==> config.mk <==
export PLATFORM = ihp-sg13g2
export DESIGN_NAME = mod_n_counter
export DESIGN_NICKNAME = d
export VERILOG_FILES = /design/src/rtl/clock_pkg.sv /design/src/rtl/mod_n_next.sv /design/src/rtl/mod_n_counter.sv
export SDC_FILE = /design/constraint.sdc
export NUM_CORES = 1
export LEC_CHECK = 0
export CAP_MARGIN = 20
export CELL_PAD_IN_SITES_DETAIL_PLACEMENT = 1
export CELL_PAD_IN_SITES_GLOBAL_PLACEMENT = 1
export CORE_AREA = 18 18 81 84
export CTS_BUF_LIST = sg13g2_buf_8
export CTS_CLUSTER_DIAMETER = 80
export DETAILED_ROUTE_END_ITERATION = 10
export DIE_AREA = 0 0 99 102
export DONT_BUFFER_PORTS = 1
export PLACE_DENSITY = 0.52
export SYNTH_ARGS = -nofsm -noshare
export SYNTH_HDL_FRONTEND = slang
export SYNTH_SLANG_ARGS = --single-unit
==> constraint.sdc <==
create_clock -name clk1 -period 1.2 [get_ports clk1]
set_clock_uncertainty 0.2 [all_clocks]
set_input_delay 0.24 -clock clk1 [delete_from_list [all_inputs] [get_ports clk1]]
set_output_delay 0.24 -clock clk1 [all_outputs]
set_load 0.1 [all_outputs]
==> src/rtl/clock_pkg.sv <==
// Shared constants and helpers for the digital clock counter datapath.
// Consumed by mod_n_next and mod_n_counter.
package clock_pkg;

    localparam logic DIR_UP = 1'b1;
    localparam logic DIR_DN = 1'b0;

    localparam int SEC_UNITS_MOD = 10;
    localparam int SEC_TENS_MOD  = 6;
    localparam int MIN_UNITS_MOD = 10;
    localparam int MIN_TENS_MOD  = 6;
    localparam int HOUR_MOD      = 24;

    // Smallest count width able to hold 0..modulus-1.
    function automatic int min_width(input int modulus);
        return (modulus <= 2) ? 1 : $clog2(modulus);
    endfunction

endpackage

==> src/rtl/mod_n_next.sv <==
// Combinational next-count logic for a modulo-N up/down counter.
// Reports whether the current count sits at the terminal value for the direction.
module mod_n_next
    import clock_pkg::*;
#(
    parameter int MODULUS = 10,
    parameter int WIDTH   = 4
) (
    input  logic [WIDTH-1:0] count,
    input  logic             up_dn,
    output logic [WIDTH-1:0] next_val,
    output logic             at_term
);

    localparam logic [WIDTH-1:0] MAX_VAL = WIDTH'(MODULUS - 1);

    // NOTE: every output gets a default first so no path leaves it unassigned
    // and no latch is inferred.
    always_comb begin
        next_val = count;
        at_term  = 1'b0;
        if (up_dn == DIR_UP) begin
            at_term  = (count == MAX_VAL);
            next_val = at_term ? '0 : count + WIDTH'(1);
        end else begin
            at_term  = (count == '0);
            next_val = at_term ? MAX_VAL : count - WIDTH'(1);
        end
    end

endmodule

==> src/rtl/mod_n_counter.sv <==
// Parametrised modulo-N counter stage with enable, direction, load, cascade tc and wrap pulse.
// Defining MOD_COUNTER_SYNC_CLR_EN adds the synchronous clear input sclr.
module mod_n_counter
    import clock_pkg::*;
#(
    parameter int MODULUS = 10,
    parameter int WIDTH   = 4
) (
    input  logic             clk1,
    input  logic             clr,
    input  logic             en,
    input  logic             up_dn,
    input  logic             load,
    input  logic [WIDTH-1:0] load_val,
`ifdef MOD_COUNTER_SYNC_CLR_EN
    input  logic             sclr,
`endif
    output logic [WIDTH-1:0] count,
    output logic             tc,
    output logic             wrap,
    output logic             load_err
);

    if (MODULUS < 2 || MODULUS > 65536) begin : g_bad_modulus
        $error("mod_n_counter: MODULUS %0d outside 2..65536", MODULUS);
    end
    if (WIDTH < min_width(MODULUS)) begin : g_bad_width
        $error("mod_n_counter: WIDTH %0d too narrow for MODULUS %0d", WIDTH, MODULUS);
    end

    // One extra bit so MODULUS itself is representable for the range check.
    localparam logic [WIDTH:0] MOD_EXT = (WIDTH + 1)'(MODULUS);

    logic [WIDTH-1:0] next_val;
    logic             at_term;
    logic             load_ok;
    logic             sclr_act;
    logic [WIDTH-1:0] count_d;
    logic             wrap_d;
    logic             load_err_d;

`ifdef MOD_COUNTER_SYNC_CLR_EN
    assign sclr_act = sclr;
`else
    assign sclr_act = 1'b0;
`endif

    mod_n_next #(
        .MODULUS (MODULUS),
        .WIDTH   (WIDTH)
    ) u_next (
        .count    (count),
        .up_dn    (up_dn),
        .next_val (next_val),
        .at_term  (at_term)
    );

    assign load_ok = ({1'b0, load_val} < MOD_EXT);

    // A load or clear in progress must never step the next stage.
    assign tc = en & ~load & ~sclr_act & at_term;

    always_comb begin
        count_d    = count;
        wrap_d     = 1'b0;
        load_err_d = load_err;
        if (sclr_act) begin
            count_d = '0;
        end else if (load) begin
            if (load_ok) begin
                count_d = load_val;
            end else begin
                load_err_d = 1'b1;
            end
        end else if (en) begin
            count_d = next_val;
            wrap_d  = at_term;
        end
    end

    // NOTE: state registers use non-blocking assignments so every flop samples
    // pre-edge values regardless of process ordering.
    always_ff @(posedge clk1 or posedge clr) begin
        if (clr) begin
            count    <= '0;
            wrap     <= 1'b0;
            load_err <= 1'b0;
        end else begin
            count    <= count_d;
            wrap     <= wrap_d;
            load_err <= load_err_d;
        end
    end

endmodule

==> results of run 1 <==
-- cells by family after synthesis --
logic type	Yosys count	synth area share [%]
AND/OR/NAND/NOR	25	27.26
flip-flops	6	34.77
buffers and inverters	12	12.45
XOR/XNOR	2	3.434
AO/OA/AOI/OAI	19	22.10
-- where the power goes --
group	total, mW	switching (mW)	internal (mW)
combinational	0.265	0.168	0.0963
sequential	0.330	0.0282	0.301
clock	0.244	0.0606	0.183
-- worst min path at each step --
stage,start,to,slack [ns],depth (start not counted)
6_report,load,count[3],0.002,1
3_5_place_dp,load,count[3],0.13,1
4_1_cts,load,count[3],0.004,1
3_3_place_gp,load,count[3],0.13,1
5_1_grt,load,count[3],0.004,1
2_1_floorplan,load_val[0],count[0],0.15,2
-- sequential cells by signal, summed over array words and instances (netlist names) --
signal	count
wrap	1
count	4
load_err	1
-- Yosys cell counts (all sizes together) --
cell type  count  area share, %
o21ai          8            8.6
a21oi          7            7.5
nand2b         7            7.5
buf            6            8.6
dfrbpq         6             35
inv            6            3.9
and2           3            3.2
nor4           3            3.9
a221oi         2            3.4
a22oi          2            2.6
nand2          2            1.7
nand3          2            2.1
nor2           2            1.7
nor3           2            2.1
or2            2            2.4
xnor2          2            3.4
nand3b         1            1.5
nor2b          1            1.1
-- layout make-up --
cell class	instances	area share, %
Clock buffer	3	6.588
Sequential cell	6	28.04
Inverter	6	3.041
Multi-Input combinational cell	46	44.76
Timing Repair Buffer	18	17.57
-- stage by stage --
stage / std cells / setup WS [ns] / hold slack [ns]
2_1_floorplan: 64 / -0.6361 / 0.1490
6_report: 79 / -0.02541 / 0.001600
4_1_cts: 77 / -0.005321 / 0.004259
3_5_place_dp: 72 / 0.04693 / 0.1317
3_3_place_gp: 72 / 0.05922 / 0.1289
5_1_grt: 79 / -0.08282 / 0.003682
-- critical path, cell delays in order, from the launching register on --
cell and delay (ns):
dfrbpq_2 0.19, and2_1 0.09, a21oi_2 0.06, nor4_2 0.17, buf_8 0.16
-- repair_timing --
action | in CTS | in global routing
gates cloned | 0 | 0
setup endpoints to repair | 3 | 5
pin swaps | 2 | 1
resized for setup | 1 | 3
hold buffers | 0 | 0
setup buffers | 2 | 2
endpoints found under the hold margin | 0 | 0
-- metal layers --
metal,part of all wire (%),vias up,wire (microns),global-route usage [%]
Metal1,-,252,-,-
Metal2,60,217,1177,8.039
Metal3,40,6,777,4.422
Metal4,0.41,0,8,0
Metal5,0,-,0,0
==> out/results.txt, run 1 <==
Vias per inst: 6.013
Synth-to-Final Area Change: 27.04%
Worst R2R Path Depth: 5
Worst vdd ir: 2.181 mV
H-tree Lvls: 1
Later-pin clock latency in the skew report: 0.12 ns
Row cnt: 17
Setup slack after layout: -0.02541 ns
Crit path kind: reg -> out
Setup crit start kind: flop
Iter 0 DRT Violations: 53
FF+latch area: 301.2 sq um
Pleak: 179.7 nW
Number of global-route vias before repair: 495
Grt ovf: 0
Worst Hold Class: in -> reg
Initial antenna violation count: 0
Clk slew on worst S/H paths: 0.02 ns
DP HPWL: 1564 microns
CTS root buffer: buf_8
Vias after detailed routing: 475
Drt pass-1 iters: 3
Power Density: 780.4 mW/mm^2
Max Cap Viol: 0
Worst Setup EP: tc
Final setup viols: 1
Residual DRC: 0
WL per Instance: 24.85 microns
# port buffers: 0
Run status: finished, violations left
Max-fanout violation count: 0
I/O Pins: 16
Post-DP Area: 950.7 sq um
CP Capture Type: primary output
Mapped cell area: 845.5 sq um
Slew headroom: 88.41%
Routed Antenna Nets: 0
Die ar.: 0.01010 sq mm
CTS Buffer Depth: 2
Multi-input combinational cell area: 480.8 sq um
NumNets Final: 90
Clock sink total: 6
Worst reg2reg startpoint: count[2]
Die Wd: 99 microns
Synth Net Count: 73
R2R setup slack: 0.08 ns
Most frequent cells in the layout: o21ai_1 (8), buf_1 (8), nand2b_1 (7)
RSZ-0062 raised after global routing: yes
Final core utilization: 26.79%
Sequential fraction of the synthesis area: 34.77%
Crit Reg-Reg Endpoint: count[2]
Tot Pwr: 838.2 uW
Inserted Diodes: 0
# fillers: 316
Max-slew violations: 0
Final Hold Fails: 0
CTS buffer count: 3
Avg Synthesized Cell Area: 13.21 sq um
CP Launch Point: count[3]
Yosys warning total: 1
Tcrit/Tclk final: 102.1%
CTS tree: done
Failing checks: negative setup slack
Largest net degree at the start of global routing: 13
Tap cells: 0
Routed wire length: 1963 microns
DIE HEIGHT: 102 microns
Tmin final: 1.225 ns
Setup TNS Final: -0.02541 ns
Fraction of layout cells with a size suffix above 1: 27.85%
GRT Total Usage: 3.025%
Initial Utilization: 21.09%
Flops & latches, synth: 6
Cell area after layout: 0.001074 sq mm
FMAX: 816.1 MHz
Actual slew at the worst max-slew pin: 0.2906 ns
Syn Inst Count: 64
Global-route wire length before repair: 3333 microns
CP Data Required Time: 0.76 ns
Post-synthesis cell type count: 22
CP arrival: 0.79 ns
CP max FO: 3
CORE AREA: 0.004010 sq mm
RD Place Congestion: 0.4559
No activity file was read; power rests on OpenSTA's default activity.
==> run 2: changes to the inputs <==
CELL_PAD_IN_SITES_DETAIL_PLACEMENT = not set   (was 1)
CELL_PAD_IN_SITES_GLOBAL_PLACEMENT = not set   (was 1)
PLACE_DENSITY = 0.43   (was 0.52)
==> run 2 against run 1 <==
Compared with the run above:
- the flow still finishes with violations (negative setup slack)
- setup slack better by 0.019 ns
- sequential power is essentially flat
- total power down 0.86%
- first-iteration DRC count fell by 55%
- combinational power down 3%
- die area unchanged
- clock-buffer cell count is the same
- utilization down 0.77 points
- clock power hardly changed
- largest cell class unchanged
- highest routed layer unchanged
==> out/results.txt, run 2 (synthesis results as in run 1) <==
Run status: finished, violations left
Failing checks: negative setup slack
Vias per inst: 5.846
Largest net degree at the start of global routing: 13
Metal3 GRT Util: 4.980%
CP max FO: 4
Routed wire length: 1918 microns
RSZ-0062 raised after global routing: yes
Inserted Diodes: 0
Final setup viols: 1
Routed Antenna Nets: 0
Synth-to-Final Area Change: 23.39%
Residual DRC: 0
Most frequent cells in the layout: buf_1 (9), o21ai_1 (8), nand2b_1 (7)
Clock sink total: 6
Setup slack after layout: -0.006027 ns
Vias after detailed routing: 456
Grt ovf: 0
Initial Utilization: 21.09%
Crit path kind: reg -> out
R2R setup slack: 0.05 ns
Clk slew on worst S/H paths: 0.02 ns
Setup TNS Final: -0.006027 ns
Biggest register: count
Worst vdd ir: 1.249 mV
CP Capture Type: primary output
Power Density: 796.5 mW/mm^2
Initial antenna violation count: 0
Cts hold-fix bufs: 0
GRT Total Usage: 2.972%
Number of global-route vias before repair: 496
CP Data Required Time: 0.76 ns
Die Wd: 99 microns
Final Hold Fails: 0
Global-route wire length before repair: 3204 microns
Grt Metal2 use: 7.099%
Grt peak-use layer: Metal2
Metal4 GRT Util: 0%
FMAX: 829.2 MHz
I/O Pins: 16
CTS buffer count: 3
NumNets Final: 89
CORE AREA: 0.004010 sq mm
CP arrival: 0.77 ns
# port buffers: 0
Most common cell after layout, fill and taps aside: buf_1
CTS Buffer Depth: 2
WL per Instance: 24.59 microns
Max-slew violations: 0
Actual slew at the worst max-slew pin: 0.2630 ns
Hold Slack: 0.002162 ns
Tap cells: 0
Max Cap Viol: 0
Max FFs per register: 4
Tcrit/Tclk final: 100.5%
H-tree Lvls: 1
Largest registers: count: 4 flops, load_err: 1 flops, wrap: 1 flops
Later-pin clock latency in the skew report: 0.12 ns
CTS tree: done
Max-fanout violation count: 0
Fraction of layout cells with a size suffix above 1: 24.36%
RD Place Congestion: 0.5008
CTS root buffer: buf_8
Pleak: 188.9 nW
Slew headroom: 89.51%
Die ar.: 0.01010 sq mm
Worst Hold Class: in -> reg
Setup crit start kind: flop
Row cnt: 17
Setup slack at placement: 0.02285 ns
Drt pass-1 iters: 4
DIE HEIGHT: 102 microns
DP HPWL: 1534 microns
Tmin final: 1.206 ns
Iter 0 DRT Violations: 24
==> run 2: final timing paths <==
check / from / end / cells past startpoint
max: count[3] / tc / 4
min: load / count[3] / 1
max reg2reg: count[0] / count[2] / 5
min reg2reg: count[2] / wrap / 1
max in group asynchronous: clr / count[3] / 1
min in group asynchronous: clr / count[0] / 1
==> run 2: routing by layer <==
metal	routed length, microns	up-vias	share of wire, %
Metal1	-	254	-
Metal2	985	200	51
Metal3	928	2	48
Metal4	4	0	0.21
Metal5	0	-	0
==> run 2: timing repair <==
| action | in CTS | in global routing |
|---|---|---|
| resized for setup | 0 | 2 |
| pin swaps | 2 | 0 |
| setup buffers | 5 | 0 |
| endpoints found under the setup margin | 2 | 4 |
==> run 2: power by group <==
part	switching, mW	internal, mW
sequential	0.0268	0.301
clock	0.0611	0.183
combinational	0.170	0.0883
total	0.258	0.573
==> run 2: layout make-up <==
cell class	instances	area, sq um
fillers	290	2967
clock buffers	3	70.76
inverters	6	32.66
repair buffers	17	168.7
multi-input cells	46	469.9
flip-flops and latches	6	301.2
==> run 2: critical path, stage by stage, from the launching register on <==
cell      delay (ns)
dfrbpq_2        0.20
and2_1          0.10
a21oi_2         0.06
nor4_2          0.14
buf_8           0.15
==> run 2: through the flow <==
| step | std cells | area (sq um) | power [mW] | util (%) |
|---|---|---|---|---|
| floorplan | 64 | 907.2 | 0.5476 | - |
| global placement | 70 | 929.0 | 0.5724 | 23.17 |
| detailed placement | 70 | 929.0 | 0.5757 | 23.17 |
| CTS | 78 | 1036 | 0.8324 | 25.84 |
| global route | 78 | 1043 | 0.8677 | 26.02 |
| finish | 78 | 1043 | 0.8310 | 26.02 |
==> run 3: changes to the inputs <==
ABC_AREA = 1   (was not set)
PLACE_DENSITY = 0.44   (was 0.43)
==> run 3 against run 2 <==
Compared with the run above:
- the flow still finishes with violations (negative setup slack)
- largest power group unchanged
- maximum frequency is 2.9% lower
- largest cell class unchanged
- combinational power is 7.8% higher
- final area is 0.52% lower
- clock power hardly changed
==> out/results.txt, run 3 <==
I/O Pins: 16
Power Density: 812.2 mW/mm^2
Actual slew at the worst max-slew pin: 0.4524 ns
Most common cell after layout, fill and taps aside: nand2_1
Count leader, synth: nand2_1
Largest net degree at the start of global routing: 10
Global-route wire length before repair: 3081 microns
RSZ-0062 raised after global routing: yes
Largest registers: count: 4 flops, load_err: 1 flops, wrap: 1 flops
Crit path kind: reg -> out
WL per Instance: 22.39 microns
Post-synthesis cell type count: 14
Avg Synthesized Cell Area: 11.89 sq um
FMAX: 805.3 MHz
Max Cap Viol: 0
Vias per inst: 5.376
Drt pass-1 iters: 4
Setup slack at placement: 0.06642 ns
Fraction of layout cells with a size suffix above 1: 29.41%
Initial Utilization: 19.28%
Tot Pwr: 843.0 uW
Synth-to-Final Area Change: 34.27%
Clock sink total: 6
DIE HEIGHT: 102 microns
Hold depth: 2
Setup slack after layout: -0.04172 ns
# fillers: 298
CTS root buffer: buf_8
Run status: finished, violations left
Max FFs per register: 4
CORE AREA: 0.004010 sq mm
Slew headroom: 81.96%
Die Wd: 99 microns
Clock share of power: 28.8%
CTS Buffer Depth: 2
Mapped cell area: 772.9 sq um
Synth Net Count: 74
# port buffers: 0
Tcrit/Tclk final: 103.5%
Worst vdd ir: 7.765 mV
RD Place Congestion: 0.4842
CTS tree: done
Flops & latches, synth: 6
Switching part of the total: 32.20%
Most frequent cells in the layout: nand2_1 (16), buf_1 (11), inv_1 (9)
CP Data Required Time: 0.76 ns
DP HPWL: 1469 microns
Worst Hold Class: in -> reg
Die ar.: 0.01010 sq mm
H-tree Lvls: 1
CP arrival: 0.80 ns
Synth top area share: 38.03%
Later-pin clock latency in the skew report: 0.12 ns
Routed wire length: 1903 microns
Cts hold-fix bufs: 0
Final setup viols: 1
NetSw: 271.4 uW
Vias after detailed routing: 457
Tap cells: 0
Residual DRC: 0
Comb pwr share: 33.0%
Number of global-route vias before repair: 454
Syn Inst Count: 65
Row cnt: 17
Biggest register: count
Tmin final: 1.242 ns
Grt ovf: 0
Iter 0 DRT Violations: 35
Worst R2R Path Depth: 10
Yosys warning total: 1
CP Capture Type: primary output
Pleak: 188.1 nW
GRT Total Usage: 2.952%
Max-fanout violation count: 0
Area contributors post-synth: dfrbpq_1 (38%), nand2_1 (17%), a21oi_1 (9.4%)
Sequential fraction of the synthesis area: 38.03%
NumNets Final: 96
Setup crit start kind: flop
Clk slew on worst S/H paths: 0.02 ns
Sequential share of power: 38.2%
Initial antenna violation count: 0
Failing checks: negative setup slack
Area leader, netlist: dfrbpq_1
Final Hold Fails: 0
Inserted Diodes: 0
Commonest cells in the netlist: nand2_1 (18), inv_1 (10), a21oi_1 (8)
CTS buffer count: 3
Max-slew violations: 0
Int Power: 571.4 uW
CP max FO: 4
Routed Antenna Nets: 0
Top_reg_cell synth: dfrbpq_1
==> run 3: cell count changes in the layout (fill, tap and decap cells not counted), sizes merged, moves of 3 or more <==
| cell | change |
|---|---|
| nor4 | -3 |
| nand2b | -5 |
| nand2 | +17 |
| nor2 | +4 |
| o21ai | -3 |
| and2 | -3 |
| inv | +5 |
==> run 3: metal layers <==
metal,GRT usage (%),wire length (microns),vias to the layer above
Metal1,-,-,249
Metal2,8.322,1146,203
Metal3,3.939,715,5
Metal4,0,41,0
Metal5,0,0,-
==> run 3: final cells by class <==
| type | instances | area [sq um] | area share, % |
|---|---|---|---|
| clock buffers | 3 | 70.76 | 6.818 |
| inverters | 11 | 63.50 | 6.119 |
| multi-input cells | 47 | 433.6 | 41.78 |
| flip-flops and latches | 6 | 301.2 | 29.02 |
| repair buffers | 18 | 168.7 | 16.26 |
==> run 3: power groups by stage <==
stage / clock, mW / sequential (mW) / combinational, mW
global route: 0.263 / 0.325 / 0.303
CTS: 0.249 / 0.322 / 0.268
floorplan: 0 / 0.418 / 0.0979
finish: 0.243 / 0.322 / 0.278
global placement: 0 / 0.328 / 0.236
detailed placement: 0 / 0.330 / 0.235
==> run 3: repair_timing <==
item | 4_1_cts | 5_1_grt
setup endpoints to repair | 1 | 3
setup buffers | 11 | 4
pin swaps | 3 | 2
cloned | 0 | 0
resized for setup | 1 | 4
==> run 3: cells by family (layout without fill, tap and decap cells) <==
logic type	after synthesis	count (layout)	synth area share, %
compound gates	13	13	15.26
mux	1	1	2.347
buf+inv	12	32	11.03
flops	6	6	38.03
simple gates	33	33	33.33
==> run 3: worst paths after layout <==
check	startpoint	endpoint	slack, ns
max	count[2]	tc	-0.04
min	up_dn	wrap	0.05
max reg2reg	count[2]	count[3]	0.10
min reg2reg	count[1]	count[1]	0.21
max in group asynchronous	clr	count[3]	0.58
min in group asynchronous	clr	count[2]	0.20
==> run 3: worst max-delay path: stages, from the launching register on <==
cell and delay [ns]:
dfrbpq_2 0.19, nor3_2 0.12, a21oi_2 0.09, nor3_2 0.12, buf_8 0.14
==> run 3: metrics by stage <==
step	hold slack (ns)	instance area (sq um)	std cells	setup TNS [ns]	utilization, %
floorplan	0.1932	809.2	65	-0.6874	-
global placement	0.1241	872.7	71	0	21.76
detailed placement	0.1243	872.7	71	0	21.76
CTS	0.03395	1027	85	-0.009787	25.61
global route	0.04928	1038	85	-0.09137	25.88
finish	0.04695	1038	85	-0.04172	25.88
